==> src/rtl/nvdla_cacc_csb_slave.sv <==
// CSB request buffer and single-outstanding register-file sequencer for CACC.
// Packets are queued (the retiming pipe cannot stall), decoded, issued one at a time, and answered in order.
module nvdla_cacc_csb_slave #(
    parameter int unsigned FIFO_DEPTH = 4,
    parameter logic [21:0] ADDR_BASE  = 22'h0,
    parameter int unsigned ADDR_SPAN  = 1024
) (
    input  logic        nvdla_core_clk,
    input  logic        nvdla_core_rst,
    input  logic        csb2cacc_req_pvld,
    input  logic [62:0] csb2cacc_req_pd,
    output logic        cacc2csb_resp_valid,
    output logic [33:0] cacc2csb_resp_pd,
    output logic        reg_vld,
    output logic        reg_wr,
    output logic [11:0] reg_offset,
    output logic [31:0] reg_wr_data,
    output logic [3:0]  reg_wr_be,
    input  logic        reg_ack,
    input  logic [31:0] reg_rd_data,
    input  logic        reg_err,
    output logic        req_overflow
);

    localparam int unsigned PTR_W = $clog2(FIFO_DEPTH);
    localparam int unsigned CNT_W = PTR_W + 1;
    localparam int unsigned ENT_W = 60;

    typedef enum logic [1:0] {IDLE = 2'd0, ACCESS = 2'd1, RESP = 2'd2} state_t;

    state_t             state_q, state_d;
    logic [ENT_W-1:0]   fifo_mem_q [FIFO_DEPTH];
    logic [CNT_W-1:0]   wr_ptr_q, wr_ptr_d;
    logic [CNT_W-1:0]   rd_ptr_q, rd_ptr_d;
    logic [CNT_W-1:0]   fifo_cnt;
    logic               fifo_full, fifo_empty, push, pop;
    logic               ovf_q, ovf_d;

    logic [ENT_W-1:0]   push_entry, head;
    logic               head_nposted, head_write, head_in_win;
    logic [3:0]         head_wrbe;
    logic [31:0]        head_wdat;
    logic [21:0]        head_addr, head_off;
    logic               unused_req_bits;

    logic               resp_valid_q, resp_valid_d;
    logic [33:0]        resp_pd_q, resp_pd_d;
    logic               reg_vld_q, reg_vld_d;
    logic               reg_wr_q, reg_wr_d;
    logic [11:0]        reg_offset_q, reg_offset_d;
    logic [31:0]        reg_wr_data_q, reg_wr_data_d;
    logic [3:0]         reg_wr_be_q, reg_wr_be_d;
    logic               acc_write_q, acc_write_d;
    logic               acc_nposted_q, acc_nposted_d;

    // level and srcpriv carry no meaning for this slave
    assign unused_req_bits = ^{csb2cacc_req_pd[62:61], csb2cacc_req_pd[56]};

    assign push_entry = {csb2cacc_req_pd[55], csb2cacc_req_pd[54], csb2cacc_req_pd[60:57],
                         csb2cacc_req_pd[53:22], csb2cacc_req_pd[21:0]};

    // Full is judged before this cycle's pop, so a pop never frees a slot for a same-cycle push
    assign fifo_cnt   = wr_ptr_q - rd_ptr_q;
    assign fifo_full  = (fifo_cnt == CNT_W'(FIFO_DEPTH));
    assign fifo_empty = (fifo_cnt == '0);
    assign push       = csb2cacc_req_pvld & ~fifo_full;
    assign pop        = (state_q == IDLE) & ~fifo_empty;

    assign head         = fifo_mem_q[rd_ptr_q[PTR_W-1:0]];
    assign head_nposted = head[59];
    assign head_write   = head[58];
    assign head_wrbe    = head[57:54];
    assign head_wdat    = head[53:22];
    assign head_addr    = head[21:0];
    assign head_off     = head_addr - ADDR_BASE;
    assign head_in_win  = (head_addr >= ADDR_BASE) && ({1'b0, head_off} < 23'(ADDR_SPAN));

    always_comb begin
        wr_ptr_d = wr_ptr_q;
        rd_ptr_d = rd_ptr_q;
        ovf_d    = ovf_q;
        if (push) wr_ptr_d = wr_ptr_q + CNT_W'(1);
        if (pop) rd_ptr_d = rd_ptr_q + CNT_W'(1);
        if (csb2cacc_req_pvld && fifo_full) ovf_d = 1'b1;
    end

    always_ff @(posedge nvdla_core_clk) begin
        if (push) fifo_mem_q[wr_ptr_q[PTR_W-1:0]] <= push_entry;
    end

    // State register
    always_ff @(posedge nvdla_core_clk or posedge nvdla_core_rst) begin
        if (nvdla_core_rst) state_q <= IDLE;
        else                state_q <= state_d;
    end

    // Next-state logic
    always_comb begin
        state_d = state_q;
        case (state_q)
            IDLE:    if (!fifo_empty) state_d = head_in_win ? ACCESS : RESP;
            ACCESS:  if (reg_ack) state_d = RESP;
            RESP:    state_d = IDLE;
            default: state_d = IDLE;
        endcase
    end

    // Output and access-context logic; the response is staged so it is visible while in RESP
    always_comb begin
        resp_valid_d  = 1'b0;
        resp_pd_d     = resp_pd_q;
        reg_vld_d     = reg_vld_q;
        reg_wr_d      = reg_wr_q;
        reg_offset_d  = reg_offset_q;
        reg_wr_data_d = reg_wr_data_q;
        reg_wr_be_d   = reg_wr_be_q;
        acc_write_d   = acc_write_q;
        acc_nposted_d = acc_nposted_q;
        case (state_q)
            IDLE: begin
                if (!fifo_empty) begin
                    acc_write_d   = head_write;
                    acc_nposted_d = head_nposted;
                    reg_wr_d      = head_write;
                    reg_offset_d  = 12'({head_off, 2'b00});
                    reg_wr_data_d = head_wdat;
                    reg_wr_be_d   = head_write ? head_wrbe : 4'h0;
                    reg_vld_d     = head_in_win;
                    if (!head_in_win && (!head_write || head_nposted)) begin
                        resp_valid_d = 1'b1;
                        resp_pd_d    = {head_write, 1'b1, 32'h0};
                    end
                end
            end
            ACCESS: begin
                if (reg_ack) begin
                    reg_vld_d = 1'b0;
                    if (!acc_write_q || acc_nposted_q) begin
                        resp_valid_d = 1'b1;
                        resp_pd_d    = {acc_write_q, reg_err,
                                        (acc_write_q || reg_err) ? 32'h0 : reg_rd_data};
                    end
                end
            end
            default: ;
        endcase
    end

    always_ff @(posedge nvdla_core_clk or posedge nvdla_core_rst) begin
        if (nvdla_core_rst) begin
            wr_ptr_q      <= '0;
            rd_ptr_q      <= '0;
            ovf_q         <= 1'b0;
            resp_valid_q  <= 1'b0;
            resp_pd_q     <= '0;
            reg_vld_q     <= 1'b0;
            reg_wr_q      <= 1'b0;
            reg_offset_q  <= '0;
            reg_wr_data_q <= '0;
            reg_wr_be_q   <= '0;
            acc_write_q   <= 1'b0;
            acc_nposted_q <= 1'b0;
        end else begin
            wr_ptr_q      <= wr_ptr_d;
            rd_ptr_q      <= rd_ptr_d;
            ovf_q         <= ovf_d;
            resp_valid_q  <= resp_valid_d;
            resp_pd_q     <= resp_pd_d;
            reg_vld_q     <= reg_vld_d;
            reg_wr_q      <= reg_wr_d;
            reg_offset_q  <= reg_offset_d;
            reg_wr_data_q <= reg_wr_data_d;
            reg_wr_be_q   <= reg_wr_be_d;
            acc_write_q   <= acc_write_d;
            acc_nposted_q <= acc_nposted_d;
        end
    end

    assign cacc2csb_resp_valid = resp_valid_q;
    assign cacc2csb_resp_pd    = resp_pd_q;
    assign reg_vld             = reg_vld_q;
    assign reg_wr              = reg_wr_q;
    assign reg_offset          = reg_offset_q;
    assign reg_wr_data         = reg_wr_data_q;
    assign reg_wr_be           = reg_wr_be_q;
    assign req_overflow        = ovf_q;

endmodule
==> config.mk <==
export PLATFORM = ihp-sg13g2
export DESIGN_NAME = nvdla_cacc_csb_slave
export DESIGN_NICKNAME = d
export VERILOG_FILES = /design/src/rtl/nvdla_cacc_csb_slave.sv
export SDC_FILE = /design/constraint.sdc
export NUM_CORES = 1
export LEC_CHECK = 0
export BUFFER_PORTS_ARGS = -buffer_cell sg13g2_buf_2
export CAP_MARGIN = 30
export CORE_ASPECT_RATIO = 1.5
export CORE_MARGIN = 24
export CORE_UTILIZATION = 55
export CTS_BUF_LIST = sg13g2_buf_4 sg13g2_buf_8
export CTS_CLUSTER_SIZE = 8
export DETAILED_ROUTE_END_ITERATION = 16
export PLACE_DENSITY = 0.79
export SETUP_SLACK_MARGIN = 0.15
export SLEW_MARGIN = 20
export SYNTH_ARGS = -nofsm -noshare
export SYNTH_HDL_FRONTEND = slang
export SYNTH_SLANG_ARGS = --single-unit
==> constraint.sdc <==
create_clock -name nvdla_core_clk -period 3 [get_ports nvdla_core_clk]
set_input_delay 0 -clock nvdla_core_clk [delete_from_list [all_inputs] [get_ports nvdla_core_clk]]
set_output_delay 0 -clock nvdla_core_clk [all_outputs]
set_load 0.05 [all_outputs]
==> results of run 1 <==
[sequential cells by signal, summed over array words and instances (netlist names)]
name / cells
reg_wr_be: 4
rd_ptr_q: 3
reg_wr_data: 32
reg_offset: 10
wr_ptr_q: 3
fifo_mem_q: 240
reg_vld: 1
acc_nposted_q: 1
cacc2csb_resp_pd: 34
req_overflow: 1
state_q: 2
acc_write_q: 1
cacc2csb_resp_valid: 1
[power by group]
group	switching [mW]	internal (mW)
clock network	1.09	1.42
registers	0.771	8.96
logic	2.38	3.17
total	4.24	13.5
[worst min-delay path by stage]
stage	start	to	slack, ns	cells past startpoint
finish	nvdla_core_rst	reg_wr_data[5]	0.08	2
global route	nvdla_core_rst	reg_wr_data[0]	0.07	2
CTS	nvdla_core_rst	reg_wr_data[0]	0.06	2
detailed placement	csb2cacc_req_pd[6]	fifo_mem_q[2][6]	0.22	2
global placement	csb2cacc_req_pd[7]	fifo_mem_q[0][7]	0.22	2
floorplan	csb2cacc_req_pvld	req_overflow	0.13	1
[logic make-up (layout without fill, tap and decap cells)]
| kind of cell | after synthesis | after routing | synth area share, % |
|---|---|---|---|
| other | 2 | 242 | 0.05561 |
| AO/OA/AOI/OAI | 13 | 13 | 0.4726 |
| XOR/XNOR | 9 | 9 | 0.5005 |
| multiplexers | 367 | 367 | 29.26 |
| buffers and inverters | 64 | 430 | 4.039 |
| AND/OR/NAND/NOR | 89 | 89 | 3.170 |
| flip-flops | 333 | 333 | 62.50 |
[per-layer routing]
layer / GRT usage, % / up-vias / share of wire [%] / wire [µm]
Metal1: - / 4469 / - / -
Metal2: 22.33 / 3959 / 55 / 26210
Metal3: 13.80 / 57 / 44 / 21050
Metal4: 0 / 4 / 0.79 / 378
Metal5: 0 / - / 0.021 / 10
[layout make-up]
cell class,instances,area (µm²)
multi-input combinational,478,8718
fill,1851,14270
clock buffer,58,1368
inverter,6,32.66
sequential,333,16310
timing repair buffer,366,3863
tie,242,1756
[cells in the final DEF (no fill, tap or decap), types with 2 or more instances in the layout]
cell	count
nand3b_1	2
and2_1	33
mux2_1	318
inv_1	6
mux4_1	49
nor3_1	5
o21ai_1	10
or2_1	3
nor4_1	7
nand2b_1	2
nand4_1	4
buf_8	58
buf_1	85
dfrbpq_1	333
tiehi	240
buf_2	185
tielo	2
nor2b_1	8
nand3_1	4
nor2_1	4
xnor2_1	9
nand2_1	14
dlygate4sd3_1	96
[through the flow]
stage | setup WS [ns] | area, µm²
2_1_floorplan | 1.187 | 27840
3_3_place_gp | 0.8721 | 29120
3_5_place_dp | 0.7962 | 29120
4_1_cts | 0.7461 | 32050
5_1_grt | 0.5676 | 32050
6_report | 0.7765 | 32050
==> metrics.sh, run 1 <==
ROOT_BUFFER='buf_8'
POWER_DENSITY_mW_PER_MM2=555.0
FIN_SKEW_NS=0.008749
FMAX_GHz=0.4497
SETUP.WORST_PATH.CLASS='register to register'
STATIC-LEAKAGE-POWER_nW=1166
RUN_STATUS='complete, no violations'
CTS-BUFFERS-INSERTED=51
GRT_PASS1_WL_UM=71670
DRC_ERRORS=0
SYNTH.DISTINCT_CELLS=30
WORST_PIN_SLEW_NS=0.5541
POST_ROUTE_CELLS_DRIVE_ABOVE_1_SHARE_PCT=16.59
DRT_ITER0_DRC=346
CRITICAL-PATH-TOP-DELAY-FAMILY='buffers and inverters'
WORSTSETUPSTARTPOINT='rd_ptr_q[0]'
TIMING.REG2REG.SETUP_SLACK_NS=0.78
CTSHTREEMAXLEVEL=3
CLOCK_PATH_BUFFERS=3
DIE_WIDTH_UM=225.9
AREAGROWTHSYNTHTOFINISH_PCT=22.80
TIMING.RR.END='cacc2csb_resp_pd[32]'
FINAL.SETUP.TNS_NS=0
FINISH.NET_COUNT=1578
PLACE_INST=1329
SYNTHFLOPTYPE='dfrbpq_1'
PERIOD_MINUS_SLACK_NS=2.223
DATA_REQUIRED_CRITICAL_PATH_NS=3.18
POST-CTS-SETUP-BUFFERS=0
REPORT.POWER.TOTAL_mW=17.79
ROUTE.DETAILED.VIAS_PER_INST=5.724
FIRST_PASS_ITERS=4
YS_SEQ_AREA_SHARE_PCT=62.50
WORST_REG2REG_STARTPOINT='rd_ptr_q[0]'
SYNTH.CELLS.MOST_FREQUENT='dfrbpq_1 (333), mux2_1 (318), mux4_1 (49), and2_1 (33), buf_8 (22)'
SYNTHCELLS=877
PLACEMENT_ROWS=69
CLKTRANSATPATHREGS_NS=0.03
CRITICAL_PATH_DEPTH=9
FINAL-HOLD-VIOLATION-COUNT=0
DIE-AREA_MM2=0.07110
DIEHEIGHT_UM=314.8
AVGSYNTHCELLAREA_UM2=29.76
GRT.TOTAL_USAGE_PCT=8.807
INSERTEDDIODECOUNT=0
LAYOUT.CORE_UTILIZATION_PCT=69.19
ROUTE.VIAS.TOTAL=8489
CAP_VIOLATIONS=0
CRITICAL_PATH.ENDPOINT='cacc2csb_resp_pd[32]'
FIN_WORST_HOLD_SLACK_NS=0.08032
SYNTH.AREA.TOP_CELLS='dfrbpq_1 (63%), mux2_1 (22%), mux4_1 (7.2%)'
SLEW_HEADROOM_PCT=77.90
IOS=186
WORSTPATHMAXFANOUT=8
GLOBALROUTEOVERFLOWTOTAL=0
MIN_PATH_TYPE='primary input to async pin'
SYNTH.FF_LATCH_COUNT=333
CLOCK_SINK_COUNT=333
LAYOUT.CELLS.NON_FILLER=1483
SHARE_OF_THE_SYNTHESIZED_AREA_IN_THE_TOP_CELL_TYPE_PCT=62.50
DETAIL_ROUTE.WL_PER_CELL_UM=32.13
CRITICAL_PATH.CELL_CHAIN='buf_1 -> nor2b_1 -> nand4_1 -> nand2_1 -> o21ai_1 -> o21ai_1 -> buf_1 -> a22oi_1 -> dlygate4sd3_1'
GLOBALPLACE.CONGESTION=0.5699
YOSYS_WARNINGS=1
CP.ARRIVAL_NS=2.41
GRT_ANTENNA_BEFORE_REPAIR=0
FINAL_SETUP_VIOLS=0
WORSTSETUPSTARTPOINTTYPE='register'
FIRST_GLOBAL_VIAS=9529
TIMING.CRITICAL_PATH.TO_TYPE='register'
CLOCK_LATENCY_ON_THE_WORST_SKEW_PAIR_NS=0.30
VDD_IR_DROP_MAX_V=0.007767
PERIOD_SHARE_PCT=74.12
SYNTH.LARGEST_AREA_CELL='dfrbpq_1'
TRITONCTS_CLOCK_TREE='built'
CTS_HOLD_BUF=96
ROUTED_WL_UM=47650
WORST_PATH_LARGEST_CELL_DELAY_NS=0.39
PORT-BUFFER-COUNT=180
MAPPEDNETLISTAREA_MM2=0.02610
FLOORPLAN.CORE_AREA_MM2=0.04632
POST_CTS.RESIZED_INSTANCES=0
INITIAL_UTILIZATION_PCT=56.35
GRT_SETUP_UNREPAIRED='false'
NWELLTAPS=0
WORSTREGTOREGCELLS=9
NUMBER_OF_MAX_FANOUT_VIOLATIONS_IN_THE_FINAL_REPORT=0
CRIT_BUF_INV=3
YOSYSMOSTFREQUENTCELL='dfrbpq_1'
TIMING_MAX_TRANSITION_VIOLATIONS_FINAL=0
ANTENNA_LEFT=0
PIN_COUNT_OF_THE_BIGGEST_NET_ENTERING_GLOBAL_ROUTING=9
DP_HPWL_UM=33970
CPMAXSTAGEDELAYCELL='dlygate4sd3_1'
Note: power is estimated with default switching activity, not from simulation.
==> run 2, diff against run 1 <==
Clock period 3 ns to 2.2 ns, I/O delays scaled along.
==> run 2 against run 1 <==
Power grew 36%; clock power grew 35%; clock skew grew 0.00081 ns; global-route usage shrank 0.20 points; register-to-register slack lost 0.48 ns; sequential share of layout area shrank 0.086 points; sequential cell count is the same; count of clock-buffer cells in the layout is the same; via count grew 0.12%; combinational power grew 37%; non-clock buffer count grew 6.
==> metrics.sh, run 2 (synthesized netlist as in run 1, its figures left out) <==
RUN_STATUS='complete, no violations'
FINAL_CELL_MIX='dfrbpq_1 (333), mux2_1 (318), tiehi (240)'
CTSHTREEMAXLEVEL=3
DIEHEIGHT_UM=314.8
NWELLTAPS=0
NUMBER_OF_MAX_FANOUT_VIOLATIONS_IN_THE_FINAL_REPORT=0
GLOBALPLACE.CONGESTION=0.5704
GRT.TOTAL_USAGE_PCT=8.605
CTS-BUFFERS-INSERTED=51
ROOT_BUFFER='buf_8'
COMBINATIONALPOWERSHARE_PCT=31.4
DRC_ERRORS=0
VDD_IR_DROP_MAX_V=0.006244
IOS=186
SLEW_HEADROOM_PCT=81.94
WORST_PATH_LARGEST_CELL_DELAY_NS=0.41
ROUTED_WL_UM=46570
P_SW_mW=5.743
FIRST_PASS_ITERS=4
DIE-AREA_MM2=0.07110
CPMAXSTAGEDELAYCELL='dlygate4sd3_1'
FMAX_GHz=0.5245
INTERNAL_POWER_mW=18.50
TIMING_MAX_TRANSITION_VIOLATIONS_FINAL=0
INITIAL_UTILIZATION_PCT=56.35
FINAL.SETUP.TNS_NS=0
MIN_PATH_TYPE='primary input to async pin'
LAYOUT.CORE_UTILIZATION_PCT=69.31
CLOCKPOWERSHARE_PCT=14.1
GLOBALROUTEOVERFLOWTOTAL=0
PORT-BUFFER-COUNT=180
PERIOD_SHARE_PCT=86.67
WORSTPATHMAXFANOUT=7
FINISH.NET_COUNT=1584
STATIC-LEAKAGE-POWER_nW=1154
CRITICAL_PATH.CELL_CHAIN='nor4_1 -> nand4_1 -> nand3_1 -> o21ai_1 -> o21ai_1 -> a22oi_1 -> dlygate4sd3_1'
GRT_SETUP_UNREPAIRED='false'
FLOORPLAN.CORE_AREA_MM2=0.04632
NETSWITCHINGFRACTION_PCT=23.68
CLOCK_PATH_BUFFERS=3
GRT_PASS1_WL_UM=70600
P_SEQ_SHARE_PCT=54.6
FINAL-HOLD-VIOLATION-COUNT=0
DP_HPWL_UM=33840
CLKTRANSATPATHREGS_NS=0.03
ROUTE.VIAS.TOTAL=8499
FIN_SKEW_NS=0.009560
FINAL_SETUP_VIOLS=0
CLOCK_SINK_COUNT=333
WORST_REG2REG_STARTPOINT='fifo_mem_q[3][12]'
SETUP.WORST_PATH.CLASS='register to register'
POWER_DENSITY_mW_PER_MM2=755.3
TRITONCTS_CLOCK_TREE='built'
WORST_PIN_SLEW_NS=0.4527
LARGEST_REGISTER_FFS=240
CLOCK_LATENCY_ON_THE_WORST_SKEW_PAIR_NS=0.30
WORSTSETUPSTARTPOINT='fifo_mem_q[3][12]'
LAYOUT.CELLS.MOST_COMMON='dfrbpq_1'
AREAGROWTHSYNTHTOFINISH_PCT=23.01
PLACEMENT_ROWS=69
CRIT_TOP_CELL='o21ai_1'
DRT_ITER0_DRC=374
DATA_REQUIRED_CRITICAL_PATH_NS=2.38
DIE_WIDTH_UM=225.9
INSERTEDDIODECOUNT=0
ROUTE.DETAILED.VIAS_PER_INST=5.708
PIN_COUNT_OF_THE_BIGGEST_NET_ENTERING_GLOBAL_ROUTING=9
CP.ARRIVAL_NS=2.09
TIMING.CRITICAL_PATH.TO_TYPE='register'
FIRST_GLOBAL_VIAS=9495
WORSTSETUPSTARTPOINTTYPE='register'
ANTENNA_LEFT=0
PERIOD_MINUS_SLACK_NS=1.907
DETAIL_ROUTE.WL_PER_CELL_UM=31.27
GRT_ANTENNA_BEFORE_REPAIR=0
CAP_VIOLATIONS=0
POST_ROUTE_CELLS_DRIVE_ABOVE_1_SHARE_PCT=16.92
run 2: cell types whose count changed in the layout (fill, tap and decap cells not counted), sizes merged:
cell | before | now
buf | 328 | 334
run 2: per-layer routing:
metal | wire [µm] | vias to the layer above | GRT usage (%)
Metal2 | 25560 | 3943 | 21.82
Metal3 | 20660 | 65 | 13.48
Metal1 | - | 4489 | -
Metal5 | 5 | - | 0
Metal4 | 343 | 2 | 0
run 2: repair_timing:
item,CTS,global route
hold endpoints to repair,276,0
resized for setup,0,0
setup endpoints to repair,0,3
setup buffers,0,0
hold buffers,96,0
run 2: power by group through the flow:
| stage | combinational (mW) | sequential (mW) | clock [mW] |
|---|---|---|---|
| after detailed placement | 7.52 | 13.3 | 0 |
| final | 7.60 | 13.2 | 3.41 |
| after global routing | 8.16 | 13.5 | 3.66 |
| after floorplan | 5.76 | 13.8 | 0 |
| after CTS | 7.69 | 13.3 | 3.44 |
| after global placement | 7.40 | 13.3 | 0 |
run 2: through the flow:
step           worst slack [ns]  cells  power [mW]  hold WS (ns)  area [µm²]
2_1_floorplan            0.3873   1117       19.54        0.1253       27840
3_3_place_gp             0.3677   1335       20.66        0.2167       29170
3_5_place_dp             0.3279   1335       20.86        0.2185       29170
4_1_cts                  0.2891   1489       24.39        0.1242       32110
5_1_grt                  0.1581   1489       25.28        0.1237       32110
6_report                 0.2933   1489       24.25        0.1416       32110
run 2: worst max-delay path: cells and delay by family (launching register included):
kind	cells	cell delay [ns]
AO/OA/AOI/OAI	3	0.62
AND/OR/NAND/NOR	3	0.58
flip-flops	1	0.18
buffers and inverters	1	0.41
run 2: final cells by class:
class | instances | area [µm²]
timing repair buffer | 372 | 3917
inverter | 6 | 32.66
fill | 1896 | 14220
multi-input combinational | 478 | 8718
tie | 242 | 1756
clock buffer | 58 | 1368
sequential | 333 | 16310
run 2: path summary, 6_finish.rpt:
path / slack [ns] / endpoint / depth (start not counted)
worst max-delay path: 0.29 / cacc2csb_resp_pd[32] / 7
worst min-delay path: 0.14 / reg_wr_data[3] / 2
worst max register to register: 0.29 / cacc2csb_resp_pd[32] / 7
worst min register to register: 0.29 / reg_wr_be[1] / 2
max in group asynchronous: 1.40 / acc_nposted_q / 5
min in group nvdla_core_clk: 0.29 / fifo_mem_q[0][4] / 3
==> run 3, diff against run 2 <==
Settings changed: ABC_AREA from default to 1, CORE_UTILIZATION 55 to 35, PLACE_DENSITY 0.79 to default.
==> run 3 against run 2 <==
Critical path depth up 3; maximum frequency rose by 6.9%; synthesized cell count rose by 63%; largest power group unchanged.
==> metrics.sh, run 3 <==
TRITONCTS_CLOCK_TREE='built'
HIGHEST_ROUTED_LAYER='Metal4'
ROUTE.DETAILED.VIAS_PER_INST=5.608
SYNTHCELLS=1432
WORSTSETUPSTARTPOINT='wr_ptr_q[0]'
LAYOUT.CORE_UTILIZATION_PCT=43.50
PLACEDINSTANCEAREA_MM2=0.02959
MIN_PATH_TYPE='primary input to async pin'
MAPPEDNETLISTAREA_MM2=0.02660
WORSTPATHMAXFANOUT=8
SHARE_OF_THE_SYNTHESIZED_AREA_IN_THE_TOP_CELL_TYPE_PCT=61.33
PLACEMENT_ROWS=88
FIRST_GLOBAL_VIAS=11980
FIN_WORST_HOLD_SLACK_NS=0.04132
WORSTREGTOREGCELLS=10
SYNTH.CELLS.MOST_FREQUENT='dfrbpq_1 (333), nand2_1 (308), o21ai_1 (254), a22oi_1 (95), inv_1 (75)'
REPORT.POWER.TOTAL_mW=22.43
METAL4WIRELENGTH_UM=1140
SETUP.WORST_PATH.CLASS='register to register'
CTS-BUFFERS-INSERTED=51
FINALWORSTSETUPSLACK_NS=0.4171
FINAL_SETUP_VIOLS=0
FIN_SKEW_NS=0.009577
SYNTH.AREA.TOP_CELLS='dfrbpq_1 (61%), o21ai_1 (8.7%), nand2_1 (8.4%)'
FINISH.NET_COUNT=2161
CTSHTREEMAXLEVEL=3
CAP_VIOLATIONS=0
LARGEST_REGISTER_FFS=240
TIMING.REG2REG.SETUP_SLACK_NS=0.42
LAYOUT.CELLS.NON_FILLER=2067
STATIC-LEAKAGE-POWER_nW=2819
PERIOD_SHARE_PCT=81.04
IOS=186
PLACE_INST=1913
DIE_WIDTH_UM=273.1
CLOCK_PATH_BUFFERS=3
FLOORPLAN.CORE_AREA_MM2=0.07472
WORST_REG2REG_STARTPOINT='wr_ptr_q[0]'
POST_CTS.RESIZED_INSTANCES=0
ROOT_BUFFER='buf_8'
CLOCK_LATENCY_ON_THE_WORST_SKEW_PAIR_NS=0.31
ANTENNA_LEFT=0
CTS_HOLD_BUF=95
WORST_PIN_SLEW_NS=0.5271
PERIOD_MINUS_SLACK_NS=1.783
CLKTRANSATPATHREGS_NS=0.04
DP_HPWL_UM=40580
ROUTE.VIAS.TOTAL=11590
SYNTHFLOPTYPE='dfrbpq_1'
POST_ROUTE_CELLS_DRIVE_ABOVE_1_SHARE_PCT=14.22
SYNTH.LARGEST_AREA_CELL='dfrbpq_1'
PORT-BUFFER-COUNT=180
GRT_SETUP_UNREPAIRED='false'
DRT_ITER0_DRC=447
WORSTSETUPSTARTPOINTTYPE='register'
TIMING.CRITICAL_PATH.TO_TYPE='register'
PIN_COUNT_OF_THE_BIGGEST_NET_ENTERING_GLOBAL_ROUTING=9
DETAILROUTE.WIRELENGTH.METAL3_UM=22960
VDD_IR_DROP_MAX_V=0.02156
YOSYS_WARNINGS=1
SLEW_HEADROOM_PCT=78.98
SYNTH.DISTINCT_CELLS=28
INITIAL_UTILIZATION_PCT=35.60
DRC_ERRORS=0
GRT.TOTAL_USAGE_PCT=6.605
FINAL-HOLD-VIOLATION-COUNT=0
GLOBALROUTEOVERFLOWTOTAL=0
DATA_REQUIRED_CRITICAL_PATH_NS=2.39
TIMING.RR.END='reg_wr_data[15]'
FINAL_CELL_MIX='dfrbpq_1 (333), nand2_1 (308), o21ai_1 (254)'
FINALINSTANCEAREA_MM2=0.03250
GRT_ANTENNA_BEFORE_REPAIR=0
TIMING_MAX_TRANSITION_VIOLATIONS_FINAL=0
FINAL.SETUP.TNS_NS=0
CRITICAL_PATH.ENDPOINT='reg_wr_data[15]'
FMAX_GHz=0.5609
ROUTED_WL_UM=53700
DETAIL_ROUTE.WL_PER_CELL_UM=25.98
GLOBALPLACE.CONGESTION=0.5044
CLOCK_SINK_COUNT=333
INSERTEDDIODECOUNT=0
DIE-AREA_MM2=0.1053
DIEHEIGHT_UM=385.6
YS_SEQ_AREA_SHARE_PCT=61.33
CP.ARRIVAL_NS=1.97
METAL2_LENGTH_UM=29600
YOSYSMOSTFREQUENTCELL='dfrbpq_1'
POST-CTS-SETUP-BUFFERS=0
AREAGROWTHSYNTHTOFINISH_PCT=22.19
NWELLTAPS=0
PLACE_WS_NS=0.3610
RUN_STATUS='complete, no violations'
GRT_PASS1_WL_UM=81840
AVGSYNTHCELLAREA_UM2=18.58
FIRST_PASS_ITERS=4
LAYOUT.CELLS.MOST_COMMON='dfrbpq_1'
NUMBER_OF_MAX_FANOUT_VIOLATIONS_IN_THE_FINAL_REPORT=0
POWER_DENSITY_mW_PER_MM2=689.9
SYNTH.FF_LATCH_COUNT=333
[run 3: cell count changes in the layout (fill, tap and decap cells not counted), sizes merged, moves of 74 or more]
cell,previous run,this run
buf,334,408
mux2,318,0
o21ai,10,254
nand2,14,339
inv,6,82
a22oi,1,95
[run 3: cells by family (layout without fill, tap and decap cells)]
kind of cell              count (synthesis)  in the layout  synth area share (%)
AOI/OAI and AO/OA                       436            436                 16.10
xor gates and xnor gates                  5              5                0.2729
buffers and inverters                   190            585                 8.172
DFF                                     333            333                 61.33
other                                     2            242               0.05457
and+or+nand+nor                         466            466                 14.07
[run 3: area by class of cell]
| cell class | instances | area, µm² |
|---|---|---|
| Multi-Input combinational cell | 907 | 8099 |
| Inverter | 80 | 448.2 |
| Fill cell | 4502 | 42220 |
| Timing Repair Buffer | 446 | 4529 |
| Clock inverter | 2 | 12.70 |
| Clock buffer | 57 | 1344 |
| Tie cell | 242 | 1756 |
| Sequential cell | 333 | 16310 |
[run 3: layer usage]
metal	vias up	global-route usage, %
Metal1	6140	-
Metal2	5268	17.06
Metal3	183	9.971
Metal4	0	0.06070
Metal5	-	0
[run 3: worst min-delay path by stage]
stage,start,end,slack (ns)
2_1_floorplan,reg_ack,state_q[0],0.08
3_3_place_gp,reg_ack,state_q[0],0.16
3_5_place_dp,reg_ack,state_q[0],0.16
4_1_cts,nvdla_core_rst,cacc2csb_resp_pd[33],0.03
5_1_grt,nvdla_core_rst,cacc2csb_resp_pd[33],0.03
6_report,nvdla_core_rst,state_q[0],0.04
[run 3: worst max-delay path, cell delays in order (launching register included)]
cell and delay [ns]:
dfrbpq_1 0.24, inv_2 0.07, a22oi_1 0.11, nand4_1 0.11, nand2_1 0.18, buf_2 0.20
buf_1 0.19, buf_1 0.19, buf_1 0.19, a21oi_1 0.06, a21o_1 0.11
[run 3: power by group]
part	total (mW)	internal, mW	switching, mW
logic	6.34	2.24	4.10
clock network	3.42	1.91	1.51
registers	12.7	11.8	0.853
